===== config.mk =====
export PLATFORM = ihp-sg13g2
export DESIGN_NAME = fifo_serial_tx
export DESIGN_NICKNAME = d
export VERILOG_FILES = /design/src/rtl/fifo_serial_tx.sv
export SDC_FILE = /design/constraint.sdc
export NUM_CORES = 1
export LEC_CHECK = 0
export ABC_AREA = 1
export BUFFER_PORTS_ARGS = -buffer_cell sg13g2_buf_2
export CAP_MARGIN = 20
export CORE_ASPECT_RATIO = 1.5
export CORE_MARGIN = 20
export CORE_UTILIZATION = 47
export DETAILED_ROUTE_END_ITERATION = 12
export PLACE_DENSITY = 0.7
export SKIP_LAST_GASP = 1
export SLEW_MARGIN = 20
export SYNTH_ARGS = -nofsm -noshare
export SYNTH_HDL_FRONTEND = slang
export SYNTH_SLANG_ARGS = --single-unit

===== constraint.sdc =====
create_clock -name clock -period 1.45 [get_ports clock]
set_input_delay 0.2175 -clock clock [delete_from_list [all_inputs] [get_ports clock]]
set_output_delay 0.2175 -clock clock [all_outputs]
set_load 0.01 [all_outputs]

===== src/rtl/fifo_serial_tx.sv =====
// FIFO-fed UART-style transmitter: pops one 9-bit word per frame and sends start, 9 data bits LSB first, stop bit(s).
// Optional even-parity bit after the data bits when FIFO_SERIAL_TX_PARITY_EN is defined.
module fifo_serial_tx #(
    parameter int CLKS_PER_BIT = 4,
    parameter int STOP_BITS    = 1
) (
    input  logic        clock,
    input  logic        reset,
    input  logic        fin,
    input  logic [8:0]  fdata,
    output logic        fstall,
    output logic        txd,
    output logic        tx_busy,
    output logic [15:0] frame_cnt
);

`ifdef FIFO_SERIAL_TX_PARITY_EN
    typedef enum logic [2:0] {S_IDLE, S_START, S_DATA, S_PARITY, S_STOP} state_t;
`else
    typedef enum logic [2:0] {S_IDLE, S_START, S_DATA, S_STOP} state_t;
`endif

    localparam logic [7:0] CNT_LAST  = 8'(CLKS_PER_BIT - 1);
    localparam logic       STOP_LAST = 1'(STOP_BITS - 1);

    state_t      state_q, state_d;
    logic [7:0]  clk_cnt_q, clk_cnt_d;
    logic [3:0]  bit_idx_q, bit_idx_d;
    logic        stop_idx_q, stop_idx_d;
    logic [8:0]  shift_q, shift_d;
    logic [15:0] frame_cnt_q, frame_cnt_d;
`ifdef FIFO_SERIAL_TX_PARITY_EN
    logic        parity_q, parity_d;
`endif

    logic bit_last;
    logic frame_end;
    logic pop;

    assign bit_last  = (clk_cnt_q == CNT_LAST);
    assign frame_end = (state_q == S_STOP) && bit_last && (stop_idx_q == STOP_LAST);
    assign pop       = fin & ~fstall;
    assign frame_cnt = frame_cnt_q;

    always_ff @(posedge clock or negedge reset) begin
        if (!reset) begin
            state_q     <= S_IDLE;
            clk_cnt_q   <= '0;
            bit_idx_q   <= '0;
            stop_idx_q  <= 1'b0;
            shift_q     <= '0;
            frame_cnt_q <= '0;
`ifdef FIFO_SERIAL_TX_PARITY_EN
            parity_q    <= 1'b0;
`endif
        end else begin
            state_q     <= state_d;
            clk_cnt_q   <= clk_cnt_d;
            bit_idx_q   <= bit_idx_d;
            stop_idx_q  <= stop_idx_d;
            shift_q     <= shift_d;
            frame_cnt_q <= frame_cnt_d;
`ifdef FIFO_SERIAL_TX_PARITY_EN
            parity_q    <= parity_d;
`endif
        end
    end

    always_comb begin
        state_d     = state_q;
        clk_cnt_d   = bit_last ? 8'd0 : clk_cnt_q + 8'd1;
        bit_idx_d   = bit_idx_q;
        stop_idx_d  = stop_idx_q;
        shift_d     = shift_q;
        frame_cnt_d = frame_cnt_q;
`ifdef FIFO_SERIAL_TX_PARITY_EN
        parity_d    = parity_q;
`endif
        case (state_q)
            S_IDLE: begin
                clk_cnt_d = 8'd0;
            end
            S_START: begin
                if (bit_last) begin
                    state_d   = S_DATA;
                    bit_idx_d = 4'd0;
                end
            end
            S_DATA: begin
                if (bit_last) begin
                    if (bit_idx_q == 4'd8) begin
`ifdef FIFO_SERIAL_TX_PARITY_EN
                        state_d = S_PARITY;
`else
                        state_d = S_STOP;
`endif
                        stop_idx_d = 1'b0;
                    end else begin
                        shift_d   = {1'b0, shift_q[8:1]};
                        bit_idx_d = bit_idx_q + 4'd1;
                    end
                end
            end
`ifdef FIFO_SERIAL_TX_PARITY_EN
            S_PARITY: begin
                if (bit_last) begin
                    state_d    = S_STOP;
                    stop_idx_d = 1'b0;
                end
            end
`endif
            S_STOP: begin
                if (bit_last) begin
                    if (stop_idx_q == STOP_LAST) begin
                        frame_cnt_d = frame_cnt_q + 16'd1;
                        state_d     = S_IDLE;
                    end else begin
                        stop_idx_d = stop_idx_q + 1'b1;
                    end
                end
            end
            default: begin
                state_d = S_IDLE;
            end
        endcase
        // A pop overrides the idle/stop exit so back-to-back frames need no idle cycle.
        if (pop) begin
            state_d   = S_START;
            shift_d   = fdata;
            clk_cnt_d = 8'd0;
`ifdef FIFO_SERIAL_TX_PARITY_EN
            parity_d  = ^fdata;
`endif
        end
    end

    always_comb begin
        txd     = 1'b1;
        tx_busy = 1'b1;
        fstall  = ~reset | ~((state_q == S_IDLE) | frame_end);
        case (state_q)
            S_IDLE:   tx_busy = 1'b0;
            S_START:  txd = 1'b0;
            S_DATA:   txd = shift_q[0];
`ifdef FIFO_SERIAL_TX_PARITY_EN
            S_PARITY: txd = parity_q;
`endif
            S_STOP:   txd = 1'b1;
            default: begin
                txd     = 1'b1;
                tx_busy = 1'b0;
            end
        endcase
    end

endmodule


==> run_results.csv, run 1 <==
group,metric,value,unit
die,die_height,144,um
drt,drtIter0Drc,44,
synthesis,ys_top_cells_by_area,"dfrbpq_1 57%, nor2_1 7.3%, nand2_1 5.8%",
clock_tree,cts_tree,"built",
power,power_switching,758,uW
power,p_seq_share,62.0,%
sta,fin_skew,0.00694,ns
power,internal-power,2.36,mW
final_layout,syn_to_final_growth,16.6,%
sta,final_max_slew_viol_count,0,
power,power.density,792,nW/um^2
sta,fmax,751,MHz
clock_tree,cts_buffer_depth,2,
job,maxCapViolations,0,
placed_design,gp_congestion,0.526,
global_routing,grt_usage,5.18,%
synthesis,ys_ff_latch,39,
worst_setup_path,cp.required,1.55,ns
sta,setup_viol,0,
worst_setup_path,cp.arrival,1.43,ns
final_layout,post-route-util,58.3,%
drt,routed_wl,5260,um
drt,drcViolationCount,0,
drt,drt-vias-per-instance,5.44,
clock_tree,clock_sinks,39,
clock_tree,h-tree-depth,3,
clock_tree,clkLatencyLatePin,0.22,ns
die,die_area,15700,sq um
worst_setup_path,cp-end-kind,"register",
worst_setup_path,worstPathMaxFanout,8,
sta,post-route-min-period,1.33,ns
sta,timing.final.ws_setup,0.119,ns
drt,drt_pass1_iterations,4,
power,p_comb_share,23.2,%
global_routing,antenna_found_initial,0,
synthesis,synth_cells,208,
global_routing,grt_pass1_wl,8660,um
final_layout,n_antenna_cell,0,
placed_design,dp_hpwl,4150,um
die,io_pins,31,
worst_setup_path,critPathBufInv,4,
clock_tree,numCtsBuffers,9,
synthesis,syn_nets,220,
sta,tightest_slew,0.235,ns
die,initial_core_util,50.1,%
die,fp.dieW,109,um
synthesis,yosys.area.top_type_share,56.6,%
worst_setup_path,cp_slowest_cell,"dfrbpq_1",
synthesis,synth_top_cell_by_area,"dfrbpq_1",
worst_setup_path,critPathTopFamily,"simple AND/OR/NAND/NOR gates",
clock_tree,clk_pin_slew,0.04,ns
worst_setup_path,critPathKind,"register to register",
synthesis,ys_types,23,
synthesis,synth_area_per_cell,16.2,sq um
final_layout,fill_cells,368,
drt,vias,1453,
final_layout,final_nets,280,
die,tap_cells,0,
worst_setup_path,cp-start-kind,"register",
final_layout,final_cells,267,
sta,timing.final.hold_violations,0,
clock_tree,root_buffer,"buf_4",
sta,maxSlewHeadroom,90.6,%
synthesis,netlist_area,3380,sq um
worst_setup_path,slowest_delay,0.20,ns
drt,wl_per_cell,19.7,um
final_layout,layout-drive-gt1-share,19.9,%
power,clkPwrFrac,14.8,%
sta,drv_fanout,0,
synthesis,synth_seq_area_share,56.6,%
outcome,status,"complete, no violations",
sta,grt_setup_unrepaired,"true",
drt,antenna_left,0,
power,swShare,24.3,%
placed_design,port_buffers,30,
sta,fin_crit_sh,91.8,%
worst_setup_path,cp_cell_sequence,"nand2_1 > inv_2 > nand4_1 > nor3_2 > inv_1 > nand2_1 > nand3_1 > buf_2 > nand2_2 > buf_2 > nor2_1 > a21oi_1",
global_routing,grt_max_degree,9,
global_routing,first_global_vias,1489,
die,core_area,6750,sq um
hold_path,hold_path.class,"input pin to register",
synthesis,ys_warn_count,1,
placed_design,pre_cts_ws,0.0287,ns
placed_design,dp_cells,253,
global_routing,grt-ovfl-total,0,
die,rows,26,
power,ir_drop,0.00556,V
power,p_leak,194,nW
==> layout make-up <==
type / count / area (sq um) / share of cell area [%]
Clock buffer: 9 / 131 / 3.32
Sequential cell: 39 / 1910 / 48.5
Inverter: 22 / 122 / 3.09
Multi-Input combinational cell: 143 / 1320 / 33.5
Clock inverter: 1 / 5.44 / 0.138
Timing Repair Buffer: 53 / 450 / 11.4
==> per-stage QoR <==
step                total power [mW]  hold WS (ns)  area (sq um)  TNS (ns)
CTS                             3.12         0.147          3880         0
finish                          3.12         0.158          3940         0
global route                    3.29         0.138          3940   -0.0921
global placement                2.65         0.255          3740         0
detailed placement              2.66         0.270          3740         0
floorplan                       2.42         0.246          3380         0
==> final timing paths <==
path	startpoint	endpoint	slack, ns	cells past startpoint
min reg2reg	frame_cnt[15]$_DFFE_PN0P_	frame_cnt[15]$_DFFE_PN0P_	0.28	1
max reg2reg	clk_cnt_q[0]$_DFF_PN0_	shift_q[3]$_DFFE_PN0P_	0.12	12
max	clk_cnt_q[0]$_DFF_PN0_	shift_q[3]$_DFFE_PN0P_	0.12	12
min	fdata[8]	shift_q[8]$_DFFE_PN0P_	0.16	3
min in group asynchronous	reset	shift_q[0]$_DFFE_PN0P_	0.23	1
max in group asynchronous	reset	frame_cnt[4]$_DFFE_PN0P_	0.70	3
==> per-layer routing <==
metal / up-vias / wire [um] / global-route usage [%]
Metal5: - / 1 / 0
Metal4: 2 / 89 / 0
Metal3: 23 / 2270 / 7.50
Metal2: 608 / 2890 / 14.3
Metal1: 820 / - / -
==> cell families after synthesis <==
logic type / Yosys count / share of synthesized area (%)
and+or+nand+nor: 100 / 24.4
xor gates and xnor gates: 15 / 6.45
AOI/OAI and AO/OA: 28 / 7.63
buffers and inverters: 26 / 4.94
DFF: 39 / 56.6
==> synth_stat cells <==
| cell | count |
|---|---|
| nor3_1 | 11 |
| xor2_1 | 3 |
| and3_1 | 1 |
| nand4_1 | 3 |
| dfrbpq_1 | 39 |
| buf_4 | 2 |
| a21oi_1 | 12 |
| nand2_1 | 27 |
| a21o_1 | 1 |
| nor3_2 | 1 |
| nor2_1 | 34 |
| nand3b_1 | 1 |
| inv_1 | 21 |
| xnor2_1 | 12 |
| nand2b_2 | 1 |
| nand3_1 | 8 |
| o21ai_1 | 15 |
| inv_2 | 1 |
| nand2_2 | 1 |
| nor2b_1 | 3 |
| buf_2 | 1 |
| nand2b_1 | 9 |
| buf_1 | 1 |
==> cell usage in the layout (no fill, tap or decap) <==
| cell type | count |
|---|---|
| nor3_1 | 10 |
| o21ai_1 | 15 |
| buf_1 | 17 |
| inv_1 | 22 |
| nand4_1 | 3 |
| nand2b_1 | 9 |
| nor2b_1 | 2 |
| nor3_2 | 2 |
| nand3b_1 | 1 |
| nand2b_2 | 1 |
| nor2b_2 | 1 |
| buf_2 | 36 |
| nor2_1 | 33 |
| nand2_1 | 26 |
| nand3_1 | 8 |
| and3_1 | 1 |
| nand2_2 | 2 |
| a21o_1 | 1 |
| nor2_2 | 1 |
| xor2_1 | 3 |
| a21oi_1 | 12 |
| dfrbpq_1 | 39 |
| xnor2_1 | 12 |
| inv_2 | 1 |
| buf_4 | 9 |
==> state kept, by name (all words and copies together) (netlist names) <==
signal / cells
frame_cnt: 16
clk_cnt_q: 8
state_q: 2
shift_q: 9
bit_idx_q: 4
==> power by group through the flow <==
stage                     clock (mW)  sequential (mW)  combinational, mW
final                          0.461             1.93              0.724
after CTS                      0.473             1.93              0.711
after detailed placement           0             1.95              0.710
after floorplan                    0             1.92              0.494
after global routing           0.513             1.95              0.822
after global placement             0             1.95              0.702
==> worst min-delay path: cells and delay by family <==
kind,cells,cell delay (ns)
and+or+nand+nor,1,0.03
AOI/OAI and AO/OA,1,0.04
buffers and inverters,1,0.06
==> what timing repair did <==
item                                    in CTS  in global routing
setup buffers                                0                  4
endpoints found under the setup margin       0                 18
gates resized for setup                      0                 10
hold buffers                                 0                  0
Power figures use the tool's default switching activity.
==> inputs of run 2 (changes only) <==
- PLACE_DENSITY: 0.7 -> 0.77
==> run 2 against run 1 <==
  * Setup slack got worse by 0.017 ns
  * Count of clock-buffer cells in the layout unchanged
  * Power increased by 0.24%
  * Sequential share of layout area decreased by 0.37 points
  * Global-route usage about the same
  * Combinational power increased by 1%
  * Critical path depth decreased by 4
  * Die area unchanged
  * Wire length increased by 5.8%
  * Via count increased by 1.4%
  * Core utilization increased by 0.56 points
  * First-iteration DRC count increased by 100%
==> run_results.csv, run 2 (synthesized netlist as in run 1, its figures left out) <==
group,metric,value,unit
clock_tree,cts_buffer_depth,2,
global_routing,grt_usage,5.22,%
die,rows,26,
sta,final_max_slew_viol_count,0,
clock_tree,h-tree-depth,3,
global_routing,antenna_found_initial,0,
drt,drt-vias-per-instance,5.48,
die,fp.dieW,109,um
worst_setup_path,r2r-end,"frame_cnt[15]$_DFFE_PN0P_",
sta,fmax,742,MHz
power,internal-power,2.37,mW
global_routing,grt-ovfl-total,0,
die,initial_core_util,50.1,%
final_layout,final_nets,282,
final_layout,layout-drive-gt1-share,21.6,%
final_layout,fin_area,3970,sq um
worst_setup_path,critPathKind,"register to register",
power,swShare,24.3,%
sta,tightest_slew,0.227,ns
sta,tns,0,ns
placed_design,dp_cells,251,
drt,drcViolationCount,0,
outcome,status,"complete, no violations",
job,maxCapViolations,0,
sta,grt_setup_unrepaired,"true",
sta,timing.final.hold_violations,0,
placed_design,dp_hpwl,4300,um
hold_path,whs_path_depth,3,
sta,fin_crit_sh,93.0,%
worst_setup_path,cp-start-kind,"register",
clock_tree,clock_sinks,39,
worst_setup_path,cp_cell_sequence,"nand2_1 > nor2_2 > nand4_1 > nor3_2 > nand3_1 > nor3_2 > nand3_1 > xnor2_1",
hold_path,min_from,"fdata[8]",
clock_tree,numCtsBuffers,9,
worst_setup_path,cp.arrival,1.45,ns
worst_setup_path,critPathBufInv,0,
global_routing,grt_max_degree,9,
global_routing,grt_pass1_wl,8660,um
worst_setup_path,r2r_start,"frame_cnt[1]$_DFFE_PN0P_",
hold_path,hold_path.class,"input pin to register",
power,p_leak,191,nW
sta,fin_skew,0.00439,ns
clock_tree,clkLatencyLatePin,0.22,ns
drt,routed_wl,5560,um
clock_tree,cts_tree,"built",
final_layout,final_cells,269,
power,p_comb_share,23.4,%
worst_setup_path,crit_cells,8,
die,core_area,6750,sq um
hold_path,min_to,"shift_q[8]$_DFFE_PN0P_",
worst_setup_path,ff2ff_path_depth,8,
final_layout,n_antenna_cell,0,
worst_setup_path,slowest_delay,0.22,ns
final_layout,final_cell_mix,"37 x dfrbpq_1, 36 x buf_2, 33 x nor2_1, 26 x nand2_1, 21 x inv_1",
sta,drv_fanout,0,
final_layout,final_common_cell,"dfrbpq_1",
die,io_pins,31,
drt,antenna_left,0,
sta,setup_viol,0,
worst_setup_path,cp-end-kind,"register",
final_layout,syn_to_final_growth,17.7,%
drt,wl_per_cell,20.7,um
drt,vias,1474,
worst_setup_path,cp.required,1.55,ns
final_layout,largest_reg_flops,16,
die,tap_cells,0,
placed_design,port_buffers,30,
power,clkPwrFrac,14.7,%
power,power.density,787,nW/um^2
power,p_seq_share,61.9,%
worst_setup_path,critPathTopFamily,"simple AND/OR/NAND/NOR gates",
worst_setup_path,r2r_slack,0.10,ns
die,die_area,15700,sq um
drt,drtIter0Drc,90,
power,power_switching,758,uW
drt,drt_pass1_iterations,4,
sta,maxSlewHeadroom,90.9,%
placed_design,gp_congestion,0.516,
sta,post-route-min-period,1.35,ns
global_routing,first_global_vias,1423,
worst_setup_path,cp_slowest_cell,"dfrbpq_1",
placed_design,dpl-instance-area,3730,sq um
die,die_height,144,um
power,ir_drop,0.00880,V
worst_setup_path,worstPathMaxFanout,4,
clock_tree,clk_pin_slew,0.04,ns
clock_tree,root_buffer,"buf_4",
[run 2: cell types whose count changed in the layout (fill, tap and decap cells not counted), sizes merged]
cell | before | now
buf | 62 | 64
[run 2: timing repair]
item | in CTS | in global routing
pin swaps | 0 | 4
hold buffers | 0 | 0
setup buffers | 0 | 8
endpoints found under the setup margin | 3 | 19
gates resized for setup | 1 | 14
[run 2: worst register-to-register path, delay by kind of cell (launching register included)]
family | cells | stage delay (ns)
xor gates and xnor gates | 1 | 0.11
DFF | 1 | 0.22
and+or+nand+nor | 7 | 0.90
[run 2: layout make-up]
cell class	instances	area (sq um)
flip-flops and latches	39	1910
multi-input cells	143	1330
clock buffers	9	131
fillers	375	2770
clock inverters	1	5.44
inverters	22	123
repair buffers	55	472
[run 2: metal layers]
| metal | routed length, um | global-route usage, % | part of all wire (%) | up-vias |
|---|---|---|---|---|
| Metal1 | - | - | - | 820 |
| Metal2 | 3110 | 14.4 | 56 | 629 |
| Metal3 | 2280 | 7.52 | 41 | 25 |
| Metal4 | 168 | 0 | 3.0 | 0 |
| Metal5 | 0 | 0 | 0 | - |
[run 2: worst max-delay path by stage]
stage                                   startpoint                         to  slack, ns
after global routing        clk_cnt_q[0]$_DFF_PN0_   frame_cnt[8]$_DFFE_PN0P_     -0.001
after global placement    frame_cnt[1]$_DFFE_PN0P_  frame_cnt[15]$_DFFE_PN0P_      -0.03
after CTS                 frame_cnt[1]$_DFFE_PN0P_  frame_cnt[15]$_DFFE_PN0P_       0.03
after floorplan             clk_cnt_q[0]$_DFF_PN0_     shift_q[0]$_DFFE_PN0P_       0.16
final                     frame_cnt[1]$_DFFE_PN0P_  frame_cnt[15]$_DFFE_PN0P_       0.10
after detailed placement  frame_cnt[1]$_DFFE_PN0P_  frame_cnt[14]$_DFFE_PN0P_      -0.04
[run 2: power by group through the flow]
| stage | Combinational (mW) | Sequential [mW] | Clock (mW) |
|---|---|---|---|
| after floorplan | 0.494 | 1.92 | 0 |
| after global placement | 0.697 | 1.94 | 0 |
| after detailed placement | 0.719 | 1.94 | 0 |
| after CTS | 0.715 | 1.93 | 0.476 |
| after global routing | 0.828 | 1.95 | 0.513 |
| final | 0.732 | 1.93 | 0.461 |
[run 2: per-stage QoR]
stage / utilization (%) / hold slack, ns / power, mW / worst slack [ns]
final: 58.9 / 0.166 / 3.13 / 0.102
after global routing: 58.9 / 0.140 / 3.29 / -0.00112
after CTS: 57.4 / 0.156 / 3.12 / 0.0276
after detailed placement: 55.3 / 0.271 / 2.66 / -0.0428
after global placement: 55.3 / 0.253 / 2.64 / -0.0271
after floorplan: - / 0.246 / 2.42 / 0.156
==> inputs of run 3 (changes only) <==
- BUFFER_PORTS_ARGS: -buffer_cell sg13g2_buf_2 -> -buffer_cell sg13g2_buf_1
- CORE_UTILIZATION: 47 -> 30
- CTS_BUF_LIST: unset -> sg13g2_buf_16
- PLACE_DENSITY: 0.77 -> 0.55
==> run 3 against run 2 <==
  * Global-route usage is 1.2 points lower
  * Clock skew is 0.0023 ns lower
  * Power is 24% higher
  * Flip-flop and latch count stayed put
  * Critical endpoint is now frame_cnt[3]$_DFFE_PN0P_
  * Largest cell class unchanged
==> run_results.csv, run 3 (synthesized netlist as in run 1, its figures left out) <==
group,metric,value,unit
sta,fmax,748,MHz
drt,drcViolationCount,0,
sta,final_max_slew_viol_count,0,
sta,timing.final.hold_violations,0,
worst_setup_path,critPathKind,"register to register",
die,tap_cells,0,
worst_setup_path,critPathTopFamily,"simple AND/OR/NAND/NOR gates",
worst_setup_path,cp-start-kind,"register",
power,ir_drop,0.00650,V
worst_setup_path,cp_cell_sequence,"nand2_1 > inv_2 > nand4_1 > nor3_2 > buf_1 > buf_1 > nand2_1 > nor2_1 > xor2_1",
clock_tree,clk_pin_slew,0.02,ns
final_layout,final_common_cell,"buf_1",
sta,drv_fanout,0,
clock_tree,clock_sinks,39,
drt,drt-vias-per-instance,5.25,
worst_setup_path,cp.required,1.49,ns
die,die_area,21500,sq um
worst_setup_path,cp_slowest_cell,"dfrbpq_1",
final_layout,largest_reg_flops,16,
final_layout,layout-drive-gt1-share,9.02,%
global_routing,first_global_vias,1495,
placed_design,dp_cells,252,
drt,drt_pass1_iterations,4,
worst_setup_path,critPathBufInv,3,
die,rows,33,
worst_setup_path,slowest_delay,0.19,ns
global_routing,grt_pass1_wl,9360,um
final_layout,final_nets,279,
final_layout,syn_to_final_growth,23.5,%
die,die_height,170,um
final_layout,final_cell_mix,"47 x buf_1, 39 x dfrbpq_1, 33 x nor2_1, 26 x nand2_1, 21 x inv_1",
global_routing,grt_usage,4.01,%
die,io_pins,31,
job,maxCapViolations,0,
drt,vias,1397,
die,fp.dieW,127,um
clock_tree,h-tree-depth,3,
sta,fin_skew,0.00212,ns
sta,fin_crit_sh,92.2,%
sta,grt_setup_unrepaired,"true",
outcome,status,"complete, no violations",
final_layout,n_antenna_cell,0,
die,initial_core_util,31.3,%
clock_tree,clkLatencyLatePin,0.16,ns
global_routing,antenna_found_initial,0,
drt,drtIter0Drc,43,
worst_setup_path,cp-end-kind,"register",
final_layout,post-route-util,38.7,%
clock_tree,cts_tree,"built",
final_layout,final_cells,266,
placed_design,dp_hpwl,4380,um
power,power,3.88,mW
global_routing,grt-ovfl-total,0,
sta,tightest_slew,0.226,ns
sta,post-route-min-period,1.34,ns
worst_setup_path,worstPathMaxFanout,8,
sta,maxSlewHeadroom,91.0,%
clock_tree,root_buffer,"buf_16",
clock_tree,cts_buffer_depth,2,
drt,antenna_left,0,
power,power.density,931,nW/um^2
power,p_leak,432,nW
drt,wl_per_cell,20.9,um
drt,routed_wl,5560,um
global_routing,grt_max_degree,9,
placed_design,port_buffers,30,
clock_tree,cts_hold_buf,0,
sta,setup_viol,0,
clock_tree,numCtsBuffers,9,
die,core_area,10800,sq um
worst_setup_path,cp.arrival,1.37,ns
hold_path,hold_path.class,"input pin to register",
placed_design,gp_congestion,0.477,
[run 3: what timing repair did]
item	in CTS	in global routing
endpoints found under the setup margin	0	17
resized for setup	0	13
setup buffers	0	4
[run 3: report_power, final]
part           total, mW  switching (mW)  internal, mW
sequential          1.93           0.110          1.82
combinational      0.712           0.408         0.304
clock               1.24           0.336         0.901
total               3.88           0.854          3.03
[run 3: worst paths after layout]
kind | depth (start not counted) | slack [ns] | start | endpoint
max in group asynchronous | 3 | 0.67 | reset | frame_cnt[11]$_DFFE_PN0P_
worst max-delay path | 9 | 0.11 | clk_cnt_q[0]$_DFF_PN0_ | frame_cnt[3]$_DFFE_PN0P_
worst max register to register | 9 | 0.11 | clk_cnt_q[0]$_DFF_PN0_ | frame_cnt[3]$_DFFE_PN0P_
worst min-delay path | 3 | 0.22 | fdata[8] | shift_q[8]$_DFFE_PN0P_
min in group asynchronous | 2 | 0.49 | reset | frame_cnt[14]$_DFFE_PN0P_
worst min register to register | 1 | 0.27 | clk_cnt_q[0]$_DFF_PN0_ | clk_cnt_q[0]$_DFF_PN0_
[run 3: per-stage QoR]
step	setup TNS (ns)	setup slack (ns)	hold WS, ns	area (sq um)
6_report	0	0.113	0.222	4170
5_1_grt	-0.0289	-0.0247	0.237	4170
4_1_cts	0	0.0246	0.216	4090
3_5_place_dp	0	0.0539	0.258	3680
3_3_place_gp	0	0.0581	0.255	3680
2_1_floorplan	0	0.156	0.246	3380
[run 3: metal layers]
layer	track usage (%)	vias up	wire, um
Metal3	6.11	10	2420
Metal4	0	0	86
Metal1	-	819	-
Metal5	0	-	0
Metal2	10.4	568	3050
[run 3: cell type report]
type                            instances  area (sq um)
Timing Repair Buffer                   52           397
Fill cell                             694          6610
Clock buffer                            9           408
Clock inverter                          1          5.44
Multi-Input combinational cell        143          1320
Sequential cell                        39          1910
Inverter                               22           123
[run 3: worst register-to-register path, stage by stage (launching register included)]
cell and delay (ns):
dfrbpq_1 0.19, nand2_1 0.07, inv_2 0.05, nand4_1 0.13, nor3_2 0.14, buf_1 0.14, buf_1 0.18, nand2_1 0.11
nor2_1 0.10, xor2_1 0.11
